==> config.mk <==
export PLATFORM = ihp-sg13g2
export DESIGN_NAME = bitlane_shifter
export DESIGN_NICKNAME = d
export VERILOG_FILES = /design/src/rtl/bitlane_shifter.sv
export SDC_FILE = /design/constraint.sdc
export NUM_CORES = 1
export LEC_CHECK = 0
export ABC_AREA = 1
export BUFFER_PORTS_ARGS = -buffer_cell sg13g2_buf_2
export CAP_MARGIN = 20
export CORE_ASPECT_RATIO = 0.9
export CORE_MARGIN = 20
export CORE_UTILIZATION = 55
export DETAILED_ROUTE_END_ITERATION = 8
export PLACE_DENSITY_LB_ADDON = 0.2
export RECOVER_POWER = 50
export SYNTH_ARGS = -nofsm -noshare
export SYNTH_HDL_FRONTEND = slang
export SYNTH_SLANG_ARGS = --single-unit
==> constraint.sdc <==
create_clock -name clock -period 3 [get_ports clock]
set_clock_uncertainty 0.2 [all_clocks]
set_input_delay 0.75 -clock clock [delete_from_list [all_inputs] [get_ports clock]]
set_output_delay 0.75 -clock clock [all_outputs]
set_load 0.05 [all_outputs]
==> src/rtl/bitlane_shifter.sv <==
// bitlane_shifter: pops words from a first-word-fall-through source and
// serialises them onto L parallel tx lanes, one beat every div+1 clocks,
// while capturing the same number of rx beats into a low-aligned output word.
// A one-word pending register allows back-to-back words without gaps.
module bitlane_shifter #(
  parameter int       W    = 16,
  parameter int       L    = 1,
  parameter int       DW   = 8,
  parameter logic     IDLE = 1'b1,
  localparam int      B    = W / L,
  localparam int      SW   = $clog2(B + 1)
) (
  input  logic          reset,
  input  logic          clock,
  input  logic [DW-1:0] div,
  input  logic          lsb_first,
  input  logic [W-1:0]  in,
  input  logic [SW-1:0] size,
  output logic          get,
  input  logic          empty,
  output logic [W-1:0]  out,
  output logic          put,
  input  logic [L-1:0]  rx,
  output logic [L-1:0]  tx,
  output logic          busy
);

  localparam logic [SW-1:0] B_S     = SW'(B);
  localparam logic [SW-1:0] ONE_S   = SW'(1);
  localparam logic [DW-1:0] DIV_ONE = DW'(1);

  // Effective beat count: zero or anything beyond B means a full word.
  function automatic logic [SW-1:0] eff_size(input logic [SW-1:0] raw);
    logic [SW-1:0] r;
    if ((raw == {SW{1'b0}}) || (raw > B_S)) begin
      r = B_S;
    end else begin
      r = raw;
    end
    return r;
  endfunction

  // Lane-group index touched by beat k: ascending for LSB-first,
  // descending from the top of the s-beat field for MSB-first.
  function automatic logic [SW-1:0] beat_index(input logic          lsb,
                                               input logic [SW-1:0] s,
                                               input logic [SW-1:0] k);
    logic [SW-1:0] r;
    if (lsb) begin
      r = k;
    end else begin
      r = s - k - ONE_S;
    end
    return r;
  endfunction

  // Extract the L-bit group at a given index of a word.
  function automatic logic [L-1:0] lane_bits(input logic [W-1:0]  w,
                                             input logic [SW-1:0] idx);
    logic [L-1:0] r;
    r = {L{1'b0}};
    for (int b = 0; b < B; b++) begin
      if (idx == SW'(b)) begin
        r = w[b*L +: L];
      end else begin
        r = r;
      end
    end
    return r;
  endfunction

  logic          get_q, get_d;
  logic          pend_valid_q, pend_valid_d;
  logic [W-1:0]  pend_word_q, pend_word_d;
  logic [SW-1:0] pend_size_q, pend_size_d;
  logic          active_q, active_d;
  logic [W-1:0]  word_q, word_d;
  logic [SW-1:0] size_q, size_d;
  logic [DW-1:0] div_lat_q, div_lat_d;
  logic          lsb_q, lsb_d;
  logic [DW-1:0] div_cnt_q, div_cnt_d;
  logic [SW-1:0] beat_cnt_q, beat_cnt_d;
  logic [W-1:0]  acc_q, acc_d;
  logic [W-1:0]  out_q, out_d;
  logic          put_q, put_d;
  logic [L-1:0]  tx_q, tx_d;
  logic          busy_q, busy_d;

  logic          beat_end;
  logic          last_beat;
  logic          load;
  logic [SW-1:0] rx_idx;
  logic [W-1:0]  acc_w;

  // Beat timing, load decision and the accumulator with this clock's rx merged in.
  always_comb begin
    beat_end  = active_q && (div_cnt_q == div_lat_q);
    last_beat = beat_end && (beat_cnt_q == (size_q - ONE_S));
    load      = pend_valid_q && (!active_q || last_beat);
    rx_idx    = beat_index(lsb_q, size_q, beat_cnt_q);
    acc_w     = acc_q;
    if (beat_end) begin
      for (int b = 0; b < B; b++) begin
        if (rx_idx == SW'(b)) begin
          acc_w[b*L +: L] = rx;
        end else begin
          acc_w[b*L +: L] = acc_q[b*L +: L];
        end
      end
    end else begin
      acc_w = acc_q;
    end
  end

  // Source handshake: pop only when the pending slot is free or being drained.
  always_comb begin
    get_d        = !empty && !get_q && (!pend_valid_q || load);
    pend_valid_d = pend_valid_q;
    pend_word_d  = pend_word_q;
    pend_size_d  = pend_size_q;
    if (get_q) begin
      pend_valid_d = 1'b1;
      pend_word_d  = in;
      pend_size_d  = size;
    end else if (load) begin
      pend_valid_d = 1'b0;
    end else begin
      pend_valid_d = pend_valid_q;
    end
  end

  // Shifter sequencing: load, advance beats, finish the word.
  always_comb begin
    active_d   = active_q;
    word_d     = word_q;
    size_d     = size_q;
    div_lat_d  = div_lat_q;
    lsb_d      = lsb_q;
    div_cnt_d  = div_cnt_q;
    beat_cnt_d = beat_cnt_q;
    acc_d      = acc_q;
    if (load) begin
      active_d   = 1'b1;
      word_d     = pend_word_q;
      size_d     = eff_size(pend_size_q);
      div_lat_d  = div;
      lsb_d      = lsb_first;
      div_cnt_d  = {DW{1'b0}};
      beat_cnt_d = {SW{1'b0}};
      acc_d      = {W{1'b0}};
    end else if (last_beat) begin
      active_d   = 1'b0;
      div_cnt_d  = {DW{1'b0}};
      beat_cnt_d = {SW{1'b0}};
      acc_d      = acc_w;
    end else if (beat_end) begin
      div_cnt_d  = {DW{1'b0}};
      beat_cnt_d = beat_cnt_q + ONE_S;
      acc_d      = acc_w;
    end else if (active_q) begin
      div_cnt_d  = div_cnt_q + DIV_ONE;
    end else begin
      active_d   = 1'b0;
    end
  end

  // Registered outputs, derived from the next shifter state so tx changes exactly at beat edges.
  always_comb begin
    put_d  = last_beat;
    busy_d = active_d;
    if (last_beat) begin
      out_d = acc_w;
    end else begin
      out_d = out_q;
    end
    if (active_d) begin
      tx_d = lane_bits(word_d, beat_index(lsb_d, size_d, beat_cnt_d));
    end else begin
      tx_d = {L{IDLE}};
    end
  end

  // State update with synchronous reset discarding both the active and pending word.
  always_ff @(posedge clock) begin
    if (reset) begin
      get_q        <= 1'b0;
      pend_valid_q <= 1'b0;
      pend_word_q  <= {W{1'b0}};
      pend_size_q  <= {SW{1'b0}};
      active_q     <= 1'b0;
      word_q       <= {W{1'b0}};
      size_q       <= {SW{1'b0}};
      div_lat_q    <= {DW{1'b0}};
      lsb_q        <= 1'b0;
      div_cnt_q    <= {DW{1'b0}};
      beat_cnt_q   <= {SW{1'b0}};
      acc_q        <= {W{1'b0}};
      out_q        <= {W{1'b0}};
      put_q        <= 1'b0;
      tx_q         <= {L{IDLE}};
      busy_q       <= 1'b0;
    end else begin
      get_q        <= get_d;
      pend_valid_q <= pend_valid_d;
      pend_word_q  <= pend_word_d;
      pend_size_q  <= pend_size_d;
      active_q     <= active_d;
      word_q       <= word_d;
      size_q       <= size_d;
      div_lat_q    <= div_lat_d;
      lsb_q        <= lsb_d;
      div_cnt_q    <= div_cnt_d;
      beat_cnt_q   <= beat_cnt_d;
      acc_q        <= acc_d;
      out_q        <= out_d;
      put_q        <= put_d;
      tx_q         <= tx_d;
      busy_q       <= busy_d;
    end
  end

  assign get  = get_q;
  assign put  = put_q;
  assign out  = out_q;
  assign tx   = tx_q;
  assign busy = busy_q;

endmodule

After elaboration in Yosys (flattened, before gate mapping). Cells that the tools add are included.

Register bits: 101. Input bits: 34. Output and inout bits: 20.

Add/sub/neg operators: 7. Order comparisons: 1. Equality and inequality tests: 32. Multiplexer cells: 51. Bitwise logic cells: 1. Reduce and logical (&&, ||, !) cells: 20.

Operators with widths (number): $eq 5x4->1 const B (16); $mux 16 (4); $eq 5x3->1 const B (8); $mux 5 (8); $mux 1 (39); $eq 5x2->1 const B (4); $logic_not 5->1 (3); $sub 5x1->5 const B (3); $eq 5x1->1 const B (2); $sub 5x5->5 (2); $add 8x1->8 const B (1); $eq 8x8->1 (1); $add 5x1->5 const B (1); $eq 5x5->1 (1); $gt 5x5->1 const B (1); $logic_and 1x1->1 (5); $logic_not 1->1 (4); $reduce_bool 2->1 (2); $reduce_or 2->1 (2); $reduce_or 4->1 (1); $logic_or 1x1->1 (3); $not 1->1 (1).

Logic depth before layout (Yosys ltp). Gate-level depths: netlist (run 1).

Word-level depth: 27. Mapped depth: 26.

Worst setup path before layout (run 1). Ideal clock, no wire load.

Path type: flip-flop to flip-flop. Start point: register, netlist name busy. End point: register tx_q (netlist: tx). Arrival time: 2.000 ns. Data required time: 2.682 ns. Slack: 0.682 ns. Stages on the path, launching flop included: 22. Clock period less this slack: 2.318 ns. Cell sequence: dfrbpq_1 > buf_4 > o21ai_1 > nor2_1 > nand2_1 > nor3_2 > nand2_2 > nand2_2 > nand2_2 > o21ai_1 > buf_4 > nand2_2 > xnor2_1 > inv_4 > nand3_1 > o21ai_1 > nor2_1 > nor2_2 > nand2_1 > nand2_1 > nand2_2 > nand2_1.

RTL lines: to (signal assigned) (RTL line 200) `tx_q <= {L{IDLE}};`; to (signal assigned) (RTL line 217) `tx_q <= tx_d;`; to (decl) (RTL line 86) `logic [L-1:0] tx_q, tx_d;`.

Worst setup path in the final report (run 1).
Start point: register size_q[3]. End point: register tx_q (netlist: tx).

Cells in the longest elaborated chain, start to end: 27. Elaborated cells on any way between the ends: 50. Classes of those cells: add/sub (3); eq/ne (16); mux (25); bitwise (1); reduce/logical (5).

Ends and longest elaborated chain: from (decl) (RTL line 78) `logic [SW-1:0] size_q, size_d;`; from (signal assigned) (RTL line 192) `size_q <= {SW{1'b0}};`; from (signal assigned) (RTL line 209) `size_q <= size_d;`; $sub 5x1->5 (RTL line 98) `last_beat = beat_end && (beat_cnt_q == (size_q - ONE_S));`; $eq 5x5->1 (RTL line 98); $logic_and 1x1->1 (RTL line 98); $logic_or 1x1->1 (RTL line 99) `load = pend_valid_q && (!active_q || last_beat);`; $logic_and 1x1->1 (RTL line 99); $mux 5 (RTL line 142) `if (load) begin`; $sub 5x5->5 (RTL line 52) `r = s - k - ONE_S;`; $sub 5x1->5 (RTL line 52); $mux 5 (RTL line 49) `if (lsb) begin`; $mux 5 (RTL line 176) `if (active_d) begin`; $logic_not 5->1 (RTL line 63) `if (idx == SW'(b)) begin`; $mux 1 (16 in a row) (RTL line 63).

Several ways; a longest one is shown, not always the timed one. The select of a mux whose other input is x is not followed. A chain may end at the register's enable or synchronous reset.

==> reports/results.ini, run 1 <==
[sta]
fanout_violations = 1
relSlewSlack_pct = 86.3
finalSetupViolCount = 0
hold_viol_final = 0
period_share_pct = 88.1
timing.fmax_mhz = 378
fin_ws_ns = 0.357
holdWs_ns = 0.0898
rsz0062_at_grt = no
timing.final.crit_period_ns = 2.64
tightest_slew_ns = 0.343
maxSlewViolCount = 0
setup_tns_ns = 0

[place]
hpwl_mm = 13.4
portBuffers = 53
placed_area_sq_um = 10900
gp_congestion = 0.498
placedCellCount = 834
post-place-ws_ns = 0.319

[global_route]
grtUsageTotal_pct = 7.89
grt_pass1_vias = 4615
grtUsagemetal4_pct = 0.484
grt.busiest_layer = Metal2
grt-ovfl-total = 0
use_metal3_pct = 11.1
grt_use_metal2_pct = 20.9
grt_first_pass_wirelength_mm = 27.7
grt_antenna_before_repair = 0
grt_max_degree = 17

[synthesis]
yosysWarnings = 1
synthTopCellsByArea = dfrbpq_1 (51%), nor2_1 (7.6%), nand2_1 (7.2%)
ys_seq_area_share_pct = 51.2
synth.avg_cell_area_sq_um = 14.3
synth_top_area_share_pct = 51.2
ys_seq_elements = 101
ys.flop_type = dfrbpq_1
syn_area_sq_um = 9660
synth_cell_types = 27
synth_cells = 675
synth_top_area_cell = dfrbpq_1
synth_common_cells = dfrbpq_1 (101), nor2_1 (101), nand2_1 (96)

[critical_path]
cp-end-kind = flop
worstSetupStartpoint = size_q[3]$_SDFF_PP0_
crit_buf_inv = 2
crit_fanout = 8
cpPeakStageDelay_ns = 0.20
r2r_slack_ns = 0.36
cp_slowest_cell = dfrbpq_1
crit_family = simple AND/OR/NAND/NOR gates
rr_worst_depth = 24
reg2reg_from = size_q[3]$_SDFF_PP0_
path_cells = inv_1 -> nor2_1 -> nor2_1 -> xnor2_1 -> nand2_1 -> nor2_2 -> nand2_1 -> nand2_2 -> nand2_2 -> buf_1 -> nand2_1 -> nand2_1 -> nand2_1 -> nand2_1 -> nand2_1 -> nand3_1 -> nand3_1 -> nor2_1 -> nor3_1 -> nand2_1 -> nand2_1 -> nand2_1 -> nand2_2 -> nand2_1
startpoint_type = flop
cp.required_ns = 2.98
cp_common_cell = nand2_1
r2r-end = tx$_SDFF_PP1_
crit_type = reg -> reg
arrival_ns = 2.62

[detailed_routing]
routed_via_density = 5.42
wirelength_mm = 16.8
drtAntennaViolNets = 0
drc = 0
drt_iter0_drc = 243
route.metal4.wl_um = 940
firstDrtPassIters = 5
routed-wl-metal3_mm = 6.40
vias = 4677
wire_per_inst_um = 19.5
metal2Wirelength_mm = 9.49

[cells_and_area]
drive_above_1_share_pct = 7.65
design_area_sq_um = 11700
seq_area_sq_um = 4950
num_antenna_cells = 0
fin_util_pct = 69.2
finalNonFillerCells = 863
fill_cells = 848
multi_input_area_sq_um = 4010
nNetsFinal = 888
area_growth_pct = 20.7

[hold_path]
hp-start = out[14]$_SDFFE_PP0P_
min_path_type = reg -> reg
whs_endpoint = out[14]$_SDFFE_PP0P_
hold_path_depth = 2

[power]
p_per_area_nw_per_um2 = 291
fin_total_pwr_mw = 3.40
vdd.ir_drop.worst_mv = 2.55
power_leakage_nw = 378

[clock_tree]
htree_levels = 4
clock-sinks = 101
cts_made_buffers = 17
cts_buffer_depth = 2
clkLatencyLatePin_ns = 0.29
tritoncts = built
cts_root_buffer = buf_8
cts.clk_slew.worst_paths_ns = 0.03

[floorplan]
pin_count = 54
tapcell.inserted = 0
initial_core_util_pct = 57.4
floorplan.die_area_sq_um = 29800
core-area_sq_um = 16800
dieHeight_um = 166
num_rows = 32
die-width_um = 180

[outcome]
status = complete, but fails checks
violations = fanout limit

[run]
max_cap_viol_count = 0

-- flip-flops by register name (all words and copies together), names as in the netlist --
register      flops
acc_q            16
out              16
pend_word_q      16
word_q           16
div_cnt_q         8
div_lat_q         8
beat_cnt_q        5
pend_size_q       5
size_q            5
busy              1
get               1
lsb_q             1
pend_valid_q      1
put               1
tx                1
-- report_power, final --
part	switching, mW	total (mW)	internal [mW]
clock network	0.392	1.20	0.808
registers	0.0182	1.90	1.88
logic	0.202	0.299	0.0975
-- timing repair --
action / 4_1_cts / 5_1_grt
resized for setup: 0 / 0
hold buffers: 0 / 0
setup endpoints to repair: 0 / 1
setup buffers: 0 / 1
-- worst max-delay path by stage --
| stage | slack, ns | endpoint | cells after the start |
|---|---|---|---|
| 3_3_place_gp | 0.49 | tx$_SDFF_PP1_ | 25 |
| 5_1_grt | 0.09 | tx$_SDFF_PP1_ | 24 |
| 4_1_cts | 0.25 | tx$_SDFF_PP1_ | 24 |
| 3_5_place_dp | 0.32 | tx$_SDFF_PP1_ | 24 |
| 2_1_floorplan | 0.68 | tx$_SDFF_PP1_ | 21 |
| 6_report | 0.36 | tx$_SDFF_PP1_ | 24 |
-- final cells by class --
cell class | instances | share of cell area [%]
tie | 101 | 6.29
clock buffer | 17 | 6.43
sequential | 101 | 42.4
clock inverter | 11 | 0.514
inverter | 81 | 3.87
multi-input combinational | 462 | 34.4
timing repair buffer | 90 | 6.10
-- tightest hold or removal path, stage by stage (launching register included) --
cell      delay (ns)
dfrbpq_1        0.17
nand3_1         0.04
o21ai_1         0.04
-- cell usage in the layout (no fill, tap or decap), drive strengths merged --
cell type and n:
nor2 107, buf 107, nand2 104, dfrbpq 101, tiehi 101, inv 92, o21ai 69, a21oi 57
nand3 37, nand2b 26, nor3 16, xnor2 15, nand4 10, nor2b 5, a22oi 5, xor2 4
and2 2, nand3b 2, and3 2, nor4 1
-- logic make-up after synthesis --
kind of cell	synth area share, %
other	0.0751
XOR/XNOR	2.86
flip-flops	51.2
buffers and inverters	7.14
AO/OA/AOI/OAI	12.4
AND/OR/NAND/NOR	26.3
-- layer usage --
metal | share of wire (%) | up-vias
Metal5 | 0 | -
Metal4 | 5.6 | 0
Metal3 | 38 | 143
Metal2 | 56 | 2013
Metal1 | - | 2521
(Power assumes the default switching activity.)
==> inputs of run 2 (changes only) <==
CORE_MARGIN = 25   (was 20)
REMOVE_ABC_BUFFERS = 1   (was not set)
==> run 2 against run 1 <==
Against the previous run: the run still ends with fanout limit unresolved; count of clock-buffer cells in the layout unchanged; die area up 12%; clock power about the same; sequential cell count unchanged; register-to-register slack about the same; routed wire length up 1.8%; critical path depth down 1; critical path type unchanged; critical endpoint unchanged; largest power group unchanged.
==> reports/results.ini, run 2 (synthesized netlist as in run 1, its figures left out) <==
[outcome]
status = complete, but fails checks
violations = fanout limit

[global_route]
grt_first_pass_wirelength_mm = 28.8  ; +3.9%
grtUsageTotal_pct = 7.30  ; -0.59 points
grt-ovfl-total = 0  ; unchanged
grt_antenna_before_repair = 0  ; unchanged
grt_max_degree = 17  ; unchanged
grt_pass1_vias = 4740  ; +2.7%

[critical_path]
cp_slowest_cell = xnor2_1
r2r_slack_ns = 0.36  ; about the same
cp-end-kind = flop
r2r-end = tx$_SDFF_PP1_
cp.required_ns = 2.97  ; about the same
cpPeakStageDelay_ns = 0.30  ; +0.10 ns
crit_type = reg -> reg
path_cells = inv_1 -> nor2_1 -> nor2_1 -> xnor2_1 -> nand2_1 -> nor2_1 -> nand2_2 -> nand2_2 -> nand2_2 -> buf_1 -> nand2_1 -> nand2_1 -> nand2_2 -> xnor2_1 -> inv_4 -> nand3_1 -> nor2_1 -> nor3_1 -> nand2_1 -> nand2_1 -> nand2_1 -> nand2_2 -> nand2_1
cp_common_cell = nand2_1
startpoint_type = flop
rr_worst_depth = 23  ; -4.2%
crit_family = simple AND/OR/NAND/NOR gates
reg2reg_from = size_q[3]$_SDFF_PP0_
arrival_ns = 2.61  ; about the same
crit_fanout = 7  ; -1
crit_buf_inv = 3  ; +1

[clock_tree]
clkLatencyLatePin_ns = 0.29  ; about the same
cts_buffer_depth = 2  ; unchanged
htree_levels = 4  ; unchanged
cts_made_buffers = 17  ; unchanged
cts.clk_slew.worst_paths_ns = 0.03  ; about the same
cts_resized = 0  ; unchanged
clock-sinks = 101  ; unchanged
cts_root_buffer = buf_8
tritoncts = built

[sta]
holdWs_ns = 0.0892  ; -0.000639 ns
timing.fmax_mhz = 378  ; about the same
maxSlewViolCount = 0  ; unchanged
finalSetupViolCount = 0  ; unchanged
relSlewSlack_pct = 85.3  ; -1.1 points
timing.final.crit_period_ns = 2.64  ; +0.0000340 ns
period_share_pct = 88.1  ; about the same
tightest_slew_ns = 0.370  ; +0.0268 ns
rsz0062_at_grt = no
fanout_violations = 1  ; unchanged
hold_viol_final = 0  ; unchanged

[place]
hpwl_mm = 13.7  ; +1.7%
gp_congestion = 0.494  ; -0.96%
portBuffers = 53  ; unchanged
placed_area_sq_um = 10900  ; unchanged

[power]
power_leakage_nw = 375  ; -0.73%
fin_total_pwr_mw = 3.41  ; +0.33%
vdd.ir_drop.worst_mv = 17.4  ; +580%
p_per_area_nw_per_um2 = 292  ; +0.29%

[floorplan]
initial_core_util_pct = 57.4  ; unchanged
tapcell.inserted = 0  ; unchanged
num_rows = 32  ; unchanged
pin_count = 54  ; unchanged
core-area_sq_um = 16800  ; unchanged
floorplan.die_area_sq_um = 33300  ; +12%
dieHeight_um = 176  ; +6.0%
die-width_um = 190  ; +5.6%

[hold_path]
min_path_type = reg -> reg
hold_path_depth = 2  ; unchanged
hp-start = pend_word_q[13]$_SDFFE_PP0P_
whs_endpoint = pend_word_q[13]$_SDFFE_PP0P_

[detailed_routing]
wirelength_mm = 17.1  ; +1.8%
drc = 0  ; unchanged
drt_iter0_drc = 172  ; -29%
vias = 4636  ; -0.88%
firstDrtPassIters = 4  ; -1
wire_per_inst_um = 19.8  ; +1.6%
route.metal4.wl_um = 438  ; -53%
metal2Wirelength_mm = 9.40  ; -1.0%
routed-wl-metal3_mm = 7.29  ; +14%
drtAntennaViolNets = 0  ; unchanged
routed_via_density = 5.37  ; -0.99%

[cells_and_area]
design_area_sq_um = 11700  ; about the same
num_antenna_cells = 0  ; unchanged
multi_input_area_sq_um = 4000  ; about the same
final_common_cell = nor2_1
fill_cells = 872  ; +2.8%
drive_above_1_share_pct = 7.52  ; -0.12 points
final_cell_mix = nor2_1 (104), dfrbpq_1 (101), tiehi (101), nand2_1 (96), inv_1 (88)
nNetsFinal = 889  ; +0.11%
seq_area_sq_um = 4950  ; unchanged
fin_util_pct = 69.3  ; about the same
area_growth_pct = 20.8  ; about the same

[run]
max_cap_viol_count = 0  ; unchanged

run 2: area by class of cell:
class                   instances  share of cell area (%)
clock inverters                11                   0.513
repair buffers                 91                    6.16
multi-input cells             462                    34.3
clock buffers                  17                    6.42
tie cells                     101                    6.28
inverters                      81                    3.87
flip-flops and latches        101                    42.4
run 2: how the worst max path moves through the flow:
stage	cells past startpoint	end	start
floorplan	19	tx$_SDFF_PP1_	busy$_SDFF_PP0_
global placement	21	tx$_SDFF_PP1_	busy$_SDFF_PP0_
detailed placement	21	tx$_SDFF_PP1_	busy$_SDFF_PP0_
CTS	21	tx$_SDFF_PP1_	busy$_SDFF_PP0_
global route	23	tx$_SDFF_PP1_	size_q[3]$_SDFF_PP0_
finish	23	tx$_SDFF_PP1_	size_q[3]$_SDFF_PP0_
run 2: through the flow:
step,worst slack [ns],setup TNS (ns),cells
finish,0.357,0,864
detailed placement,0.397,0,834
floorplan,-0.0862,-0.0862,745
global placement,0.475,0,834
global route,0.0562,0,864
CTS,0.341,0,862
run 2: report_power, final:
part	internal (mW)	switching [mW]
Clock	0.809	0.404
Sequential	1.88	0.0180
Combinational	0.0975	0.201
Total	2.78	0.623
run 2: worst register-to-register path, stage delays in order (launching register included):
cell and delay [ns]:
dfrbpq_1 0.19, inv_1 0.07, nor2_1 0.05, nor2_1 0.13
xnor2_1 0.12, nand2_1 0.06, nor2_1 0.11, nand2_2 0.09
nand2_2 0.08, nand2_2 0.10, buf_1 0.16, nand2_1 0.07
nand2_1 0.08, nand2_2 0.05, xnor2_1 0.30, inv_4 0.08
nand3_1 0.10, nor2_1 0.06, nor3_1 0.11, nand2_1 0.07
nand2_1 0.06, nand2_1 0.08, nand2_2 0.04, nand2_1 0.05
run 2: layer usage:
| layer | global-route usage, % | share of wire, % | vias up |
|---|---|---|---|
| Metal5 | 0 | 0 | - |
| Metal4 | 0 | 2.6 | 0 |
| Metal3 | 11.2 | 43 | 86 |
| Metal2 | 18.8 | 55 | 2034 |
| Metal1 | - | - | 2516 |
run 2: repair_timing:
action	CTS	global route
hold buffers	0	0
setup buffers	0	2
hold endpoints to repair	0	0
endpoints found under the setup margin	0	1
==> inputs of run 3 (changes only) <==
ABC_AREA = not set   (was 1)
==> run 3 against run 2 <==
Against the previous run: largest power group unchanged; area after synthesis increased by 16%; die area up 12%; sequential power decreased by 2%; synthesized cell count grew 10%; hold slack hardly changed; critical path type unchanged; non-clock buffer count rose by 34; the run still ends with fanout limit unresolved.
==> reports/results.ini, run 3 <==
[place]
gp_congestion = 0.523  ; +6.0%
portBuffers = 53  ; unchanged
hpwl_mm = 16.9  ; +24%

[detailed_routing]
route.metal4.wl_mm = 1.22  ; +180%
drtAntennaViolNets = 0  ; unchanged
routed_via_density = 5.99  ; +12%
wire_per_inst_um = 23.1  ; +17%
firstDrtPassIters = 5  ; +1
drt_iter0_drc = 316  ; +84%
routed.top_layer = Metal5
wirelength_mm = 21.6  ; +26%
routed-wl-metal3_mm = 9.02  ; +24%
metal2Wirelength_mm = 11.3  ; +21%
drc = 0  ; unchanged
vias = 5597  ; +21%

[synthesis]
ys_seq_elements = 101  ; unchanged
synth_comb_area_leader = simple AND/OR/NAND/NOR gates
synth_top_area_cell = dfrbpq_1
synth-simple-area-share_pct = 24.1  ; -2.2 points
synth-compound-area-share_pct = 15.0  ; +2.6 points
yosysWarnings = 1  ; unchanged
synth_cells = 744  ; +10%
muxShareOfSynthArea_pct = 6.68  ; +6.7 points
ys.flop_type = dfrbpq_1
synth_cell_types = 36  ; +33%
ys_seq_area_share_pct = 44.1  ; -7.2 points
synthTopCellsByArea = dfrbpq_1 (44%), nand2_1 (6.9%), a21oi_1 (6.1%)
synth_most_common_cell = nand2_1
syn_area_sq_um = 11200  ; +16%
synth.avg_cell_area_sq_um = 15.1  ; +5.5%
synth_xor_area_share_pct = 3.36  ; +0.51 points
synth_common_cells = nand2_1 (106), dfrbpq_1 (101), a21oi_1 (76)
synth_top_area_share_pct = 44.1  ; -7.2 points

[critical_path]
cp_slowest_cell = dfrbpq_1
cpPeakStageDelay_ns = 0.28  ; -0.02 ns
arrival_ns = 2.81  ; +0.20 ns
crit_type = reg -> reg
startpoint_type = flop
crit_fanout = 8  ; +1
cp.required_ns = 2.97  ; about the same
cp-end-kind = flop
path_cells = xnor2_1 -> mux2_1 -> a22oi_1 -> nand4_1 -> buf_2 -> buf_1 -> a21o_1 -> and4_1 -> nor2_1 -> o21ai_1 -> or3_1 -> nand3b_1 -> and3_1 -> a22oi_1 -> a21o_1

[sta]
setup_tns_ns = 0  ; unchanged
finalSetupViolCount = 0  ; unchanged
timing.final.crit_period_ns = 2.84  ; +0.193 ns
holdWs_ns = 0.0887  ; -0.000489 ns
timing.fmax_mhz = 353  ; -6.8%
fanout_violations = 1  ; unchanged
hold_viol_final = 0  ; unchanged
maxSlewViolCount = 0  ; unchanged
relSlewSlack_pct = 79.3  ; -5.9 points
tightest_slew_ns = 0.518  ; +0.148 ns
period_share_pct = 94.5  ; +6.4 points

[floorplan]
core-area_sq_um = 19800  ; +18%
dieHeight_um = 186  ; +5.6%
die-width_um = 201  ; +5.8%
num_rows = 35  ; +9.4%
floorplan.die_area_sq_um = 37200  ; +12%
initial_core_util_pct = 56.7  ; -0.70 points
tapcell.inserted = 0  ; unchanged
pin_count = 54  ; unchanged

[run]
max_cap_viol_count = 0  ; unchanged

[cells_and_area]
num_antenna_cells = 0  ; unchanged
final_common_cell = nand2_1
drive_above_1_share_pct = 6.75  ; -0.78 points
area_growth_pct = 17.4
final_cell_mix = nand2_1 (106), dfrbpq_1 (101), tiehi (101), buf_1 (89), a21oi_1 (76)
nNetsFinal = 959  ; +7.9%

[clock_tree]
tritoncts = built
cts_made_buffers = 17  ; unchanged
hold_buffers = 0  ; unchanged
clock-sinks = 101  ; unchanged
cts_buffer_depth = 2  ; unchanged
clkLatencyLatePin_ns = 0.30  ; about the same
cts_root_buffer = buf_8
htree_levels = 4  ; unchanged
cts.clk_slew.worst_paths_ns = 0.03  ; about the same

[global_route]
grtUsageTotal_pct = 7.87  ; +0.57 points
grt_max_degree = 17  ; unchanged
grt-ovfl-total = 0  ; unchanged
grt_pass1_vias = 5519  ; +16%
grt_antenna_before_repair = 0  ; unchanged
grt_first_pass_wirelength_mm = 34.5  ; +20%

[hold_path]
min_path_type = reg -> reg

[outcome]
violations = fanout limit
status = complete, but fails checks

[power]
vdd.ir_drop.worst_mv = 7.51  ; -57%
power_leakage_nw = 481  ; +28%
p_per_area_nw_per_um2 = 249  ; -15%

[run 3: logic make-up (layout without fill, tap and decap cells)]
| logic type | Yosys count | after routing |
|---|---|---|
| compound gates | 164 | 164 |
| simple gates | 315 | 315 |
| flops | 101 | 101 |
| xor+xnor | 26 | 26 |
| mux | 39 | 39 |
| other cells | 1 | 101 |
| buf+inv | 98 | 188 |
[run 3: final timing paths]
| path | start | end | slack, ns | cells after the start |
|---|---|---|---|---|
| max | size_q[4]$_SDFF_PP0_ | tx$_SDFF_PP1_ | 0.16 | 15 |
| min | out[3]$_SDFFE_PP0P_ | out[3]$_SDFFE_PP0P_ | 0.09 | 2 |
| max reg2reg | size_q[4]$_SDFF_PP0_ | tx$_SDFF_PP1_ | 0.16 | 15 |
| min reg2reg | out[3]$_SDFFE_PP0P_ | out[3]$_SDFFE_PP0P_ | 0.09 | 2 |
[run 3: final cells by class]
cell class | count | area (sq um)
Timing Repair Buffer | 125 | 973
Clock inverter | 11 | 59.9
Multi-Input combinational cell | 544 | 5530
Inverter | 35 | 191
Tie cell | 101 | 733
Clock buffer | 17 | 749
Sequential cell | 101 | 4950
Fill cell | 996 | 6630
[run 3: what timing repair did]
action,in CTS,in global routing
setup buffers,0,9
pin swaps,1,5
gates resized for setup,0,3
cloned,0,0
endpoints found under the setup margin,1,1
hold endpoints to repair,0,0
[run 3: power breakdown]
part	total, mW	switching (mW)	internal, mW
Sequential	1.86	0.0125	1.85
Clock	1.22	0.412	0.809
Combinational	0.199	0.122	0.0769
Total	3.28	0.547	2.74
[run 3: worst max-delay path, delay by kind of cell, from the launching register on]
family | cells | cell delay [ns]
flops | 1 | 0.28
xor+xnor | 1 | 0.21
buf+inv | 2 | 0.20
mux | 1 | 0.20
compound gates | 5 | 0.70
simple gates | 6 | 0.94
[run 3: routing by layer]
metal	global-route usage (%)	vias up
Metal2	20.3	2471
Metal4	0.169	5
Metal5	0	-
Metal1	-	2905
Metal3	12.0	216
[run 3: through the flow]
| stage | util (%) | worst slack, ns | std cells | power, mW | cell area [sq um] |
|---|---|---|---|---|---|
| after global routing | 66.5 | -0.0105 | 934 | 3.38 | 13200 |
| after detailed placement | 62.2 | 0.0473 | 897 | 2.07 | 12300 |
| final | 66.5 | 0.164 | 934 | 3.28 | 13200 |
| after floorplan | - | -0.139 | 781 | 2.00 | 11400 |
| after global placement | 62.2 | 0.111 | 897 | 2.07 | 12300 |
| after CTS | 66.3 | 0.00441 | 925 | 3.30 | 13100 |
